<file path="src/rtl/prot_sequencer.sv">
// rtl/prot_sequencer.sv - per-channel comparator debounce and relay arm/trip/cooldown/lockout sequencer; PROT_AUTO_RETRY_EN enables bounded auto-retry
module prot_sequencer #(
    parameter int NCH          = 2,
    parameter int ARM_CYCLES   = 108,
    parameter int DEBOUNCE     = 3,
    parameter int RETRY_CYCLES = 540,
    parameter int MAX_RETRIES  = 3
) (
    input  logic           clk,
    input  logic           rst,
    input  logic           por_done,
    input  logic [NCH-1:0] vin_too_high,
    input  logic [NCH-1:0] vin_not_negative,
    input  logic           fault_clear,
    output logic [NCH-1:0] relay_en,
    output logic [NCH-1:0] lockout,
    output logic [NCH-1:0] vhi_flag,
    output logic [NCH-1:0] vlo_flag,
    output logic           ok_led_en,
    output logic           fault_led_en
);

    typedef enum logic [2:0] {
        ST_ARMING   = 3'd0,
        ST_ON       = 3'd1,
        ST_TRIPPED  = 3'd2,
        ST_COOLDOWN = 3'd3,
        ST_LOCKOUT  = 3'd4
    } state_t;

    localparam int BAD_W = $clog2(DEBOUNCE + 1);
    localparam int ARM_W = $clog2(ARM_CYCLES + 1);
`ifdef PROT_AUTO_RETRY_EN
    localparam int TMR_W = $clog2(RETRY_CYCLES + 1);
    localparam int RTY_W = $clog2(MAX_RETRIES + 1);
`endif

    logic [NCH-1:0] on_nxt;
    logic [NCH-1:0] lock_nxt;
    logic [NCH-1:0] fault_nxt;
    logic [NCH-1:0] vhi_nxt;
    logic [NCH-1:0] vlo_nxt;

    if (NCH < 1 || NCH > 8 || ARM_CYCLES < 1 || DEBOUNCE < 1 ||
        RETRY_CYCLES < 1 || MAX_RETRIES < 1) begin : g_bad_cfg
        $error("prot_sequencer: illegal parameter set");
    end

    for (genvar i = 0; i < NCH; i++) begin : g_ch
        logic [1:0]       hi_sync;
        logic [1:0]       nn_sync;
        logic             hi_s;
        logic             nn_s;
        logic             bad_s;
        logic             trip;
        logic             armed;
        logic [BAD_W-1:0] bad_cnt;
        logic [ARM_W-1:0] arm_cnt;
        state_t           state;
        state_t           state_nxt;
        logic             ch_on;
        logic             ch_lock;
        logic             ch_fault;
        logic             ch_vhi;
        logic             ch_vlo;
`ifdef PROT_AUTO_RETRY_EN
        logic [TMR_W-1:0] timer;
        logic [RTY_W-1:0] retry_cnt;
        logic [RTY_W-1:0] retry_inc;
        logic             timer_done;
`endif

        assign hi_s  = hi_sync[1];
        assign nn_s  = nn_sync[1];
        assign bad_s = hi_s | ~nn_s;
        assign trip  = bad_s && (bad_cnt == BAD_W'(DEBOUNCE - 1));
        assign armed = !bad_s && (arm_cnt == ARM_W'(ARM_CYCLES - 1));
`ifdef PROT_AUTO_RETRY_EN
        assign timer_done = (timer == TMR_W'(RETRY_CYCLES - 1));
        assign retry_inc  = (retry_cnt == RTY_W'(MAX_RETRIES)) ? retry_cnt : retry_cnt + 1'b1;
`endif

        // Synchronisers run free of por_done so inputs are settled when it rises.
        always_ff @(posedge clk or posedge rst) begin
            if (rst) begin
                hi_sync <= 2'b00;
                nn_sync <= 2'b00;
            end else begin
                hi_sync <= {hi_sync[0], vin_too_high[i]};
                nn_sync <= {nn_sync[0], vin_not_negative[i]};
            end
        end

        always_ff @(posedge clk or posedge rst) begin
            if (rst) begin
                state <= ST_ARMING;
            end else begin
                state <= state_nxt;
            end
        end

        always_comb begin
            state_nxt = state;
            if (!por_done) begin
                state_nxt = ST_ARMING;
            end else begin
                case (state)
                    ST_ARMING:   if (armed) state_nxt = ST_ON;
                    ST_ON:       if (trip) state_nxt = ST_TRIPPED;
`ifdef PROT_AUTO_RETRY_EN
                    ST_TRIPPED:  state_nxt = (retry_inc == RTY_W'(MAX_RETRIES)) ? ST_LOCKOUT : ST_COOLDOWN;
                    ST_COOLDOWN: if (timer_done) state_nxt = ST_ARMING;
`else
                    ST_TRIPPED:  state_nxt = ST_LOCKOUT;
                    ST_COOLDOWN: state_nxt = ST_ARMING;
`endif
                    ST_LOCKOUT:  if (fault_clear) state_nxt = ST_ARMING;
                    default:     state_nxt = ST_ARMING;
                endcase
            end
        end

        always_ff @(posedge clk or posedge rst) begin
            if (rst) begin
                bad_cnt   <= '0;
                arm_cnt   <= '0;
`ifdef PROT_AUTO_RETRY_EN
                timer     <= '0;
                retry_cnt <= '0;
`endif
            end else if (!por_done) begin
                bad_cnt   <= '0;
                arm_cnt   <= '0;
`ifdef PROT_AUTO_RETRY_EN
                timer     <= '0;
                retry_cnt <= '0;
`endif
            end else begin
                if (!bad_s) begin
                    bad_cnt <= '0;
                end else if (bad_cnt != BAD_W'(DEBOUNCE)) begin
                    bad_cnt <= bad_cnt + 1'b1;
                end

                if (state == ST_ARMING && state_nxt == ST_ARMING && !bad_s) begin
                    if (arm_cnt != ARM_W'(ARM_CYCLES)) arm_cnt <= arm_cnt + 1'b1;
                end else begin
                    arm_cnt <= '0;
                end
`ifdef PROT_AUTO_RETRY_EN
                // One timer serves both the ON age and the cooldown length.
                if (state_nxt == state && (state == ST_ON || state == ST_COOLDOWN)) begin
                    if (timer != TMR_W'(RETRY_CYCLES)) timer <= timer + 1'b1;
                end else begin
                    timer <= '0;
                end

                if (state == ST_TRIPPED) begin
                    retry_cnt <= retry_inc;
                end else if (state == ST_LOCKOUT && fault_clear) begin
                    retry_cnt <= '0;
                end else if (state == ST_ON && state_nxt == ST_ON && timer_done) begin
                    retry_cnt <= '0;
                end
`endif
            end
        end

        always_comb begin
            ch_on    = (state_nxt == ST_ON);
            ch_lock  = (state_nxt == ST_LOCKOUT);
            ch_fault = (state_nxt == ST_TRIPPED) || (state_nxt == ST_COOLDOWN) ||
                       (state_nxt == ST_LOCKOUT);
            ch_vhi   = vhi_flag[i];
            ch_vlo   = vlo_flag[i];
            // A trip capture outranks a coincident fault_clear.
            if (!por_done) begin
                ch_vhi = 1'b0;
                ch_vlo = 1'b0;
            end else if (state == ST_ON && trip) begin
                ch_vhi = hi_s;
                ch_vlo = ~nn_s;
            end else if (fault_clear) begin
                ch_vhi = 1'b0;
                ch_vlo = 1'b0;
            end
        end

        assign on_nxt[i]    = ch_on;
        assign lock_nxt[i]  = ch_lock;
        assign fault_nxt[i] = ch_fault;
        assign vhi_nxt[i]   = ch_vhi;
        assign vlo_nxt[i]   = ch_vlo;
    end

    always_ff @(posedge clk or posedge rst) begin
        if (rst) begin
            relay_en     <= '0;
            lockout      <= '0;
            vhi_flag     <= '0;
            vlo_flag     <= '0;
            ok_led_en    <= 1'b0;
            fault_led_en <= 1'b0;
        end else begin
            relay_en     <= on_nxt;
            lockout      <= lock_nxt;
            vhi_flag     <= vhi_nxt;
            vlo_flag     <= vlo_nxt;
            ok_led_en    <= &on_nxt;
            fault_led_en <= |fault_nxt;
        end
    end

endmodule
</file>
<file path="config.mk">
export PLATFORM = ihp-sg13g2
export DESIGN_NAME = prot_sequencer
export DESIGN_NICKNAME = d
export VERILOG_FILES = /design/src/rtl/prot_sequencer.sv
export SDC_FILE = /design/constraint.sdc
export NUM_CORES = 1
export LEC_CHECK = 0
export BUFFER_PORTS_ARGS = -buffer_cell sg13g2_buf_4
export CORE_MARGIN = 20
export CORE_UTILIZATION = 35
export CTS_CLUSTER_SIZE = 4
export DETAILED_ROUTE_END_ITERATION = 10
export MAX_ROUTING_LAYER = Metal4
export PLACE_DENSITY = 0.54
export SKIP_CTS_REPAIR_TIMING = 1
export SLEW_MARGIN = 30
export SYNTH_ARGS = -nofsm -noshare
export SYNTH_HDL_FRONTEND = slang
export SYNTH_SLANG_ARGS = --single-unit
</file>
<file path="constraint.sdc">
create_clock -name clk -period 1.2 [get_ports clk]
set_input_delay 0.06 -clock clk [delete_from_list [all_inputs] [get_ports clk]]
set_output_delay 0.06 -clock clk [all_outputs]
set_load 0.02 [all_outputs]
</file>
Yosys cells after proc, flatten, opt, wreduce, memory -nomap -nowiden:

Index checks and enable logic that the tools add are counted.

* add/subtract/negate cells: 4
* eq/ne operators: 28
* muxes and demuxes: 31
* bitwise operators: 4
* reduce and logical (&&, ||, !) cells: 22

Operators by type and width (count)
* two-way mux 7 bit: 6
* two-way mux 3 bit: 8
* one-hot mux 3 bit (4 select lines): 2
* == test 3 x 2 -> 1 bit (second input constant): 6
* adder 7 x 1 -> 7 bit (second input constant): 2
* == test 7 bit (second input constant): 2
* != test 7 bit (second input constant): 2
* == test 3 x 1 -> 1 bit (second input constant): 4
* == test 3 bit (second input constant): 4
* logical NOT 3 bit: 4
* two-way mux 2 bit: 6
* != test 3 x 2 -> 1 bit (second input constant): 4
* logical AND 1 bit: 10
* two-way mux 1 bit: 9
* != test 3 x 1 -> 1 bit (second input constant): 2
* adder 2 x 1 -> 2 bit (second input constant): 2
* == test 2 bit (second input constant): 2
* logical OR 1 bit: 4
* != test 2 bit (second input constant): 2
* logical NOT 1 bit: 2
* NOT 1 bit: 2
* OR 1 bit: 2
* AND reduction 2 bit: 1
* OR reduction 2 bit: 1

* register bits after elaboration: 42
* logic and storage cells: 107

Longest topological paths before layout:

Gate-level depths: netlist of run 1.

* depth after elaboration: 12
* gate-level depth with buffers: 5
* depth with buffers taken out: 4

Worst setup path before layout of run 1:

OpenSTA, ideal clock, no wires.

* path kind: reg-to-reg
* from: register g_ch[1].arm_cnt[4]
* to: register g_ch[1].arm_cnt[0]
* setup time: 0.122 ns
* data arrival time: 0.689 ns
* data required time: 1.078 ns
* setup slack: 0.389 ns
* stages on the path, launching flop included: 6
* period minus slack after synthesis: 0.811 ns
* cell sequence: dfrbpq_1 > nand3b_1 > nor4_2 > nand3b_1 > buf_2 > nor3_1

* longest elaborated chain between the ends: 10
* elaborated cells between the ends (all ways): 12
* those cells by class: eq/ne (3); mux (5); reduce/logical (4)

Ends and longest elaborated chain
* from (decl): line 58 `logic [ARM_W-1:0] arm_cnt;`
* from (signal assigned): line 146 `if (arm_cnt != ARM_W'(ARM_CYCLES)) arm_cnt <= arm_cnt + 1'b1;`
* == test 7 bit: line 77 `assign armed = !bad_s && (arm_cnt == ARM_W'(ARM_CYCLES - 1));`
* logical AND 1 bit: line 77
* two-way mux 3 bit: line 108 `ST_ARMING: if (armed) state_nxt = ST_ON;`
* one-hot mux 3 bit (4 select lines): line 107 `case (state)`
* two-way mux 3 bit: line 104 `if (!por_done) begin`
* logical NOT 3 bit: line 145 `if (state == ST_ARMING && state_nxt == ST_ARMING && !bad_s) begin`
* logical AND 1 bit (2 in a row): line 145
* two-way mux 7 bit: line 145
* two-way mux 7 bit: line 131 `end else if (!por_done) begin`

Parallel ways exist; a longest one is shown, timed or not.
A chain may end at the register's enable or synchronous reset.

Worst setup path after layout of run 1:

* from: register g_ch[1].state[2]
* to: register g_ch[1].arm_cnt[0]

* longest elaborated chain between the ends: 8
* elaborated cells between the ends (all ways): 15
* those cells by class: eq/ne (4); mux (7); reduce/logical (4)

Ends and longest elaborated chain
* from (decl): line 59 `state_t state;`
* from (signal assigned): line 98 `state <= state_nxt;`
* == test 3 bit, or another cell as far along: line 107
* one-hot mux 3 bit (4 select lines): line 107
* two-way mux 3 bit: line 104
* logical NOT 3 bit: line 145
* logical AND 1 bit (*) (2 in a row): line 145
* two-way mux 7 bit: line 145
* two-way mux 7 bit: line 131

Mark *: on every way between the ends. The rest lies on a longest branch, timed or not.

==> flow_metrics.py, run 1 <==
metrics = {
    "clock_network": {
        "root_buffer": "buf_4",
        "path_clk_slew_ns": 0.04,
        "cts_tree": "done",
        "cts_buffer_depth": 2,
        "htreeDepth": 3,
        "clock-sinks": 38,
        "clk_latency_ns": 0.23,
        "numCtsBuffers": 9,
    },
    "yosys": {
        "yosysSeqAreaShare_pct": 63.37,
        "synth_cells": 147,
        "netlist_area_sq_um": 2938,
        "ys_ff_latch": 38,
        "syn_area_per_cell_sq_um": 19.98,
        "syn_nets": 155,
        "synth_cell_types": 28,
        "synth.yosys.warnings": 1,
    },
    "power": {
        "ir_worst_vdd_mv": 4.703,
        "leakagePower_nw": 299.8,
        "powerDensity_nw_per_um2": 694.4,
    },
    "critical_path": {
        "critPathMaxFanout": 7,
        "reg2reg_slack_ns": 0.19,
        "critPathLaunchType": "flip-flop",
        "rr_worst_depth": 4,
        "cp_data_required_time_ns": 1.29,
        "critPathCaptureType": "flip-flop",
        "arrival_ns": 1.10,
        "r2r_end": "g_ch[1].arm_cnt[0]$_DFFE_PP0P_",
        "criticalPathCategory": "flip-flop to flip-flop",
        "rr_startpoint": "g_ch[1].state[2]$_DFF_PP0_",
    },
    "sta": {
        "finalSetupTns_ns": 0,
        "drv_fanout": 0,
        "worstMarginPinSlew_ns": 0.3115,
        "min_period_over_period_pct": 84.18,
        "worst_slack_ns": 0.1898,
        "fin_crit_ns": 1.010,
        "rsz0062_at_grt": "no",
        "slew_headroom_pct": 87.58,
        "maxSlewViolCount": 0,
        "setup_viol_count_final": 0,
        "clock_skew_ns": 0.004795,
        "finalHoldViolCount": 0,
        "max_freq_mhz": 989.9,
    },
    "cells_and_area": {
        "fin_cells": 181,
        "fin_nets": 189,
        "regArea_sq_um": 1862,
        "areaGrowthSynthToFinish_pct": 15.87,
        "num_antenna_cells": 0,
        "drive_gt1_share_pct": 19.34,
        "multi_input_area_sq_um": 992.5,
        "fillers": 472,
    },
    "hold_path": {
        "min_to": "g_ch[1].bad_cnt[1]$_DFFE_PP0P_",
        "min_from": "por_done",
        "hp-class": "input port to flip-flop",
        "min_path_cells": 3,
    },
    "floorplan": {
        "num_rows": 23,
        "taps": 0,
        "die_y_um": 131.6,
        "start_util_pct": 37.05,
        "dieArea_sq_um": 17320,
        "core_sq_um": 7929,
        "io_pins": 18,
        "die_w_um": 131.6,
    },
    "route": {
        "wl_metal2_um": 2273,
        "dr.pass1.iters": 4,
        "wl_metal3_um": 1909,
        "vias": 1081,
        "ant_nets": 0,
        "drc": 0,
        "wl_per_cell_um": 23.25,
        "drt_iter0_markers": 22,
        "routed_via_density": 5.972,
        "routed-wl-metal4_um": 24,
        "routed_wl_um": 4208,
    },
    "placed_design": {
        "portBuffers": 17,
        "pre_cts_ws_ns": 0.1861,
        "hpwlAfterDp_um": 3107,
        "dp_cells": 166,
        "gp_congestion": 0.6117,
    },
    "global_routing": {
        "grt_remaining_overflow": 0,
        "grt_pass1_wl_um": 6897,
        "grt_pass1_vias": 1136,
        "grt_max_degree": 9,
        "antenna_found_initial": 0,
        "grtUsageTotal_pct": 5.187,
    },
    "job": {
        "drv_cap": 0,
    },
    "run_status": {
        "status": "completed",
    },
}
==> sequential cells by signal, indices dropped and copies added (netlist names) <==
name	count
relay_en	1
g_ch.nn_sync	4
g_ch.state	4
lockout	1
fault_led_en	1
g_ch.arm_cnt	14
g_ch.hi_sync	4
vlo_flag	2
vhi_flag	2
g_ch.bad_cnt	4
ok_led_en	1
==> placed cells by master (no fill, tap or decap) <==
cell           instances
xnor2_1                7
inv_2                  1
a22oi_1                1
buf_4                 26
nand2b_1               7
inv_1                  9
and2_1                 3
nor4_1                 2
nor2b_2                2
nand2_1               11
nand3b_1               5
a21oi_1                8
dlygate4sd3_1          4
nor2_2                 4
dfrbpq_1              38
mux2_1                 3
and4_1                 2
or3_1                  1
nand3_1                5
nand4_1                4
or2_1                  1
nand2b_2               1
o21ai_1                1
nor4_2                 1
nor2b_1                3
xor2_1                 5
buf_1                  7
nor2_1                16
nor3_1                 3
==> cells by family (layout without fill, tap and decap cells) <==
family	count (synthesis)	count (layout)	share of synthesized area (%)
AO/OA/AOI/OAI	10	10	3.149
flip-flops	38	38	63.37
AND/OR/NAND/NOR	71	71	22.85
XOR/XNOR	12	12	5.930
buffers and inverters	13	47	2.841
multiplexers	3	3	1.853
==> worst max-delay path: stages, from the launching register on <==
cell and delay, ns:
dfrbpq_1 0.20, nor2_2 0.08, nor2b_1 0.14, nand3b_1 0.30, nor3_1 0.15
==> routing by layer <==
metal | track usage [%] | share of wire, % | up-vias
Metal5 | - | 0 | -
Metal4 | 0 | 0.57 | 0
Metal3 | 5.786 | 45 | 7
Metal2 | 9.574 | 54 | 490
Metal1 | - | - | 584
==> report_power, final <==
group	switching (mW)	total (mW)	internal [mW]
Sequential	0.0104	1.74	1.73
Clock	0.269	0.548	0.279
Combinational	0.0398	0.0765	0.0366
==> through the flow <==
| stage | power [mW] | area (sq um) | util (%) | hold WS [ns] |
|---|---|---|---|---|
| CTS | 2.377 | 3339 | 42.11 | -0.09151 |
| global placement | 1.823 | 3197 | 40.32 | 0.1520 |
| global route | 2.434 | 3404 | 42.93 | 0.01589 |
| detailed placement | 1.827 | 3197 | 40.32 | 0.1520 |
| floorplan | 1.796 | 2938 | - | 0.09223 |
| finish | 2.364 | 3404 | 42.93 | 0.01967 |
==> cell usage after synthesis <==
cell type | count | area, sq um
nand2b_1 | 7 | 63.50
buf_2 | 1 | 9.072
nand2b_2 | 1 | 14.52
inv_1 | 7 | 38.10
xor2_1 | 5 | 72.58
a21oi_1 | 8 | 72.58
nand3b_1 | 5 | 63.50
a22oi_1 | 1 | 10.85
mux2_1 | 3 | 54.43
nor4_2 | 1 | 21.77
nand2_1 | 11 | 79.83
nor2_1 | 16 | 116.1
nand4_1 | 4 | 43.55
dfrbpq_1 | 38 | 1862
nor4_1 | 2 | 21.77
xnor2_1 | 7 | 101.6
nor2_2 | 4 | 43.55
nor3_1 | 3 | 27.22
o21ai_1 | 1 | 9.072
or2_1 | 1 | 9.072
and2_1 | 3 | 27.22
buf_1 | 4 | 29.03
inv_2 | 1 | 7.258
nor2b_1 | 3 | 27.22
nand3_1 | 5 | 45.36
nor2b_2 | 2 | 25.40
and4_1 | 2 | 29.03
or3_1 | 1 | 12.70
==> worst max path at each step <==
stage | start | endpoint | slack, ns
after floorplan | rst | fault_led_en$_DFF_PP0_ | 0.27
final | g_ch[1].state[2]$_DFF_PP0_ | g_ch[1].arm_cnt[0]$_DFFE_PP0P_ | 0.19
after global routing | g_ch[1].state[2]$_DFF_PP0_ | g_ch[1].arm_cnt[0]$_DFFE_PP0P_ | 0.08
after detailed placement | g_ch[1].state[2]$_DFF_PP0_ | g_ch[1].arm_cnt[0]$_DFFE_PP0P_ | 0.19
after global placement | g_ch[1].state[2]$_DFF_PP0_ | g_ch[1].arm_cnt[0]$_DFFE_PP0P_ | 0.25
after CTS | g_ch[1].state[2]$_DFF_PP0_ | g_ch[1].arm_cnt[0]$_DFFE_PP0P_ | 0.18
==> area by class of cell <==
| type | instances | area share, % |
|---|---|---|
| flip-flops and latches | 38 | 54.69 |
| clock inverters | 2 | 0.3198 |
| repair buffers | 28 | 10.66 |
| multi-input cells | 96 | 29.16 |
| clock buffers | 9 | 3.838 |
| inverters | 8 | 1.333 |
(Power assumes the default switching activity.)
==> run 2: changes to the inputs <==
--- a/config.mk
+++ b/config.mk
@@ -11,7 +11,7 @@
 export CTS_CLUSTER_SIZE = 4
 export DETAILED_ROUTE_END_ITERATION = 10
 export MAX_ROUTING_LAYER = Metal4
-export PLACE_DENSITY = 0.54
+export PLACE_DENSITY = 0.56
 export SKIP_CTS_REPAIR_TIMING = 1
 export SLEW_MARGIN = 30
 export SYNTH_ARGS = -nofsm -noshare
==> constraint.sdc (replaced) <==
create_clock -name clk -period 0.9 [get_ports clk]
set_input_delay 0.045 -clock clk [delete_from_list [all_inputs] [get_ports clk]]
set_output_delay 0.045 -clock clk [all_outputs]
set_load 0.02 [all_outputs]
==> run 2 against run 1 <==
Against the previous run: die area is the same; via count grew 5.3%; clock power grew 35%; largest power group unchanged; highest routed layer unchanged; sequential share of layout area shrank 3.0 points; hold slack lost 0.0098 ns; first-iteration DRC count grew 140%; non-clock buffer count grew 20; combinational power grew 45%.
==> flow_metrics.py, run 2 (synthesized netlist as in run 1, its figures left out) <==
metrics = {
    "critical_path": {
        "worst-path-buf-inv": 1,
        "path_cells": "nor2b_2 > nand4_1 > buf_2 > mux2_1 > nor2_2",
        "r2r_end": "vlo_flag[1]$_DFFE_PP0P_",
        "arrival_ns": 0.96,
        "critPathLaunch": "g_ch[1].bad_cnt[1]$_DFFE_PP0P_",
        "critPathLaunchType": "flip-flop",
        "cpMaxStageDelayCell": "dfrbpq_1",
        "critPathCaptureType": "flip-flop",
        "criticalPathCategory": "flip-flop to flip-flop",
        "cp_top_family": "simple AND/OR/NAND/NOR gates",
        "reg2reg_slack_ns": 0.05,
        "rr_worst_depth": 5,
        "max_stage_delay_ns": 0.19,
        "critPathMaxFanout": 4,
        "rr_startpoint": "g_ch[1].bad_cnt[1]$_DFFE_PP0P_",
        "cp_data_required_time_ns": 1.01,
    },
    "floorplan": {
        "num_rows": 23,
        "core_sq_um": 7929,
        "taps": 0,
        "start_util_pct": 37.05,
        "io_pins": 18,
        "dieArea_sq_um": 17320,
        "die_y_um": 131.6,
        "die_w_um": 131.6,
    },
    "cells_and_area": {
        "fillers": 461,
        "final_util_pct": 45.58,
        "largest_reg_flops": 14,
        "mostFrequentLayoutCell": "dfrbpq_1",
        "num_antenna_cells": 0,
        "drive_gt1_share_pct": 27.36,
        "regMostFlops": "g_ch.arm_cnt",
        "final_cell_mix": "34 x dfrbpq_1, 27 x buf_4, 22 x buf_1",
        "fin_nets": 209,
        "areaGrowthSynthToFinish_pct": 23.04,
        "fin_cells": 201,
    },
    "route": {
        "wl_metal3_um": 2029,
        "vias": 1138,
        "wl_metal2_um": 2275,
        "routed_wl_um": 4381,
        "dr.pass1.iters": 4,
        "routed-wl-metal4_um": 76,
        "drt_iter0_markers": 53,
        "wl_per_cell_um": 21.80,
        "ant_nets": 0,
        "drc": 0,
        "routed_via_density": 5.662,
    },
    "clock_network": {
        "cts_tree": "done",
        "path_clk_slew_ns": 0.04,
        "root_buffer": "buf_4",
        "cts_buffer_depth": 2,
        "clk_latency_ns": 0.22,
        "htreeDepth": 3,
        "numCtsBuffers": 9,
        "clock-sinks": 38,
    },
    "global_routing": {
        "grt-busiest-layer": "Metal2",
        "grt_pass1_wl_um": 6854,
        "grtUsageTotal_pct": 5.089,
        "use_metal2_pct": 8.815,
        "globalRoutemetal3Util_pct": 6.110,
        "grt_max_degree": 9,
        "antenna_found_initial": 0,
        "grt_remaining_overflow": 0,
        "grt_pass1_vias": 1191,
        "grtUsagemetal4_pct": 0,
    },
    "sta": {
        "rsz0062_at_grt": "yes",
        "fin_crit_ns": 0.8498,
        "drv_fanout": 0,
        "slew_headroom_pct": 92.13,
        "maxSlewViolCount": 0,
        "min_period_over_period_pct": 94.42,
        "finalHoldViolCount": 0,
        "clock_skew_ns": 0.003122,
        "finalSetupTns_ns": 0,
        "setup_viol_count_final": 0,
        "max_freq_mhz": 1177,
        "worstMarginPinSlew_ns": 0.1973,
    },
    "power": {
        "power_mw": 3.171,
        "ir_worst_vdd_mv": 3.198,
        "powerDensity_nw_per_um2": 877.3,
        "leakagePower_nw": 290.8,
    },
    "hold_path": {
        "min_from": "por_done",
        "min_to": "g_ch[0].bad_cnt[1]$_DFFE_PP0P_",
        "hp-class": "input port to flip-flop",
        "min_path_cells": 3,
    },
    "placed_design": {
        "portBuffers": 17,
        "dp_cells": 179,
        "hpwlAfterDp_um": 3263,
        "gp_congestion": 0.6003,
    },
    "run_status": {
        "status": "completed",
    },
    "job": {
        "drv_cap": 0,
    },
}
[run 2: layer usage]
metal / vias to the layer above / share of wire, %
Metal1: 622 / -
Metal2: 507 / 52
Metal3: 9 / 46
Metal4: 0 / 1.7
Metal5: - / 0
[run 2: worst register-to-register path, delay by kind of cell (launching register included)]
family | cells | stage delay, ns
buffers and inverters | 1 | 0.12
flip-flops | 1 | 0.19
multiplexers | 1 | 0.13
AND/OR/NAND/NOR | 3 | 0.29
[run 2: area by class of cell]
class	instances	area [sq um]	area share, %
inverter	8	47.17	1.305
multi-input combinational	96	1034	28.61
timing repair buffer	48	522.5	14.46
sequential	38	1869	51.71
clock buffer	9	130.6	3.614
clock inverter	2	10.89	0.3012
[run 2: stage by stage]
stage	hold WS (ns)	worst slack [ns]	cell area [sq um]
after floorplan	0.07723	0.08933	2939
after global placement	0.1372	0.03707	3300
after detailed placement	0.1371	-0.004377	3300
after CTS	-0.1022	-0.01428	3442
after global routing	0.002010	-0.02623	3614
final	0.009841	0.05023	3614
[run 2: how the worst max path moves through the flow]
stage | cells after the start | slack (ns) | to
floorplan | 5 | 0.09 | g_ch[1].arm_cnt[0]$_DFFE_PP0P_
global placement | 5 | 0.04 | g_ch[1].arm_cnt[6]$_DFFE_PP0P_
finish | 5 | 0.05 | vlo_flag[1]$_DFFE_PP0P_
CTS | 5 | -0.01 | g_ch[1].arm_cnt[4]$_DFFE_PP0P_
detailed placement | 5 | -0.004 | g_ch[1].arm_cnt[4]$_DFFE_PP0P_
global route | 5 | -0.03 | g_ch[1].arm_cnt[5]$_DFFE_PP0P_
[run 2: power breakdown]
part / switching (mW) / internal, mW
sequential: 0.0136 / 2.31
combinational: 0.0555 / 0.0557
clock: 0.367 / 0.372
total: 0.436 / 2.73
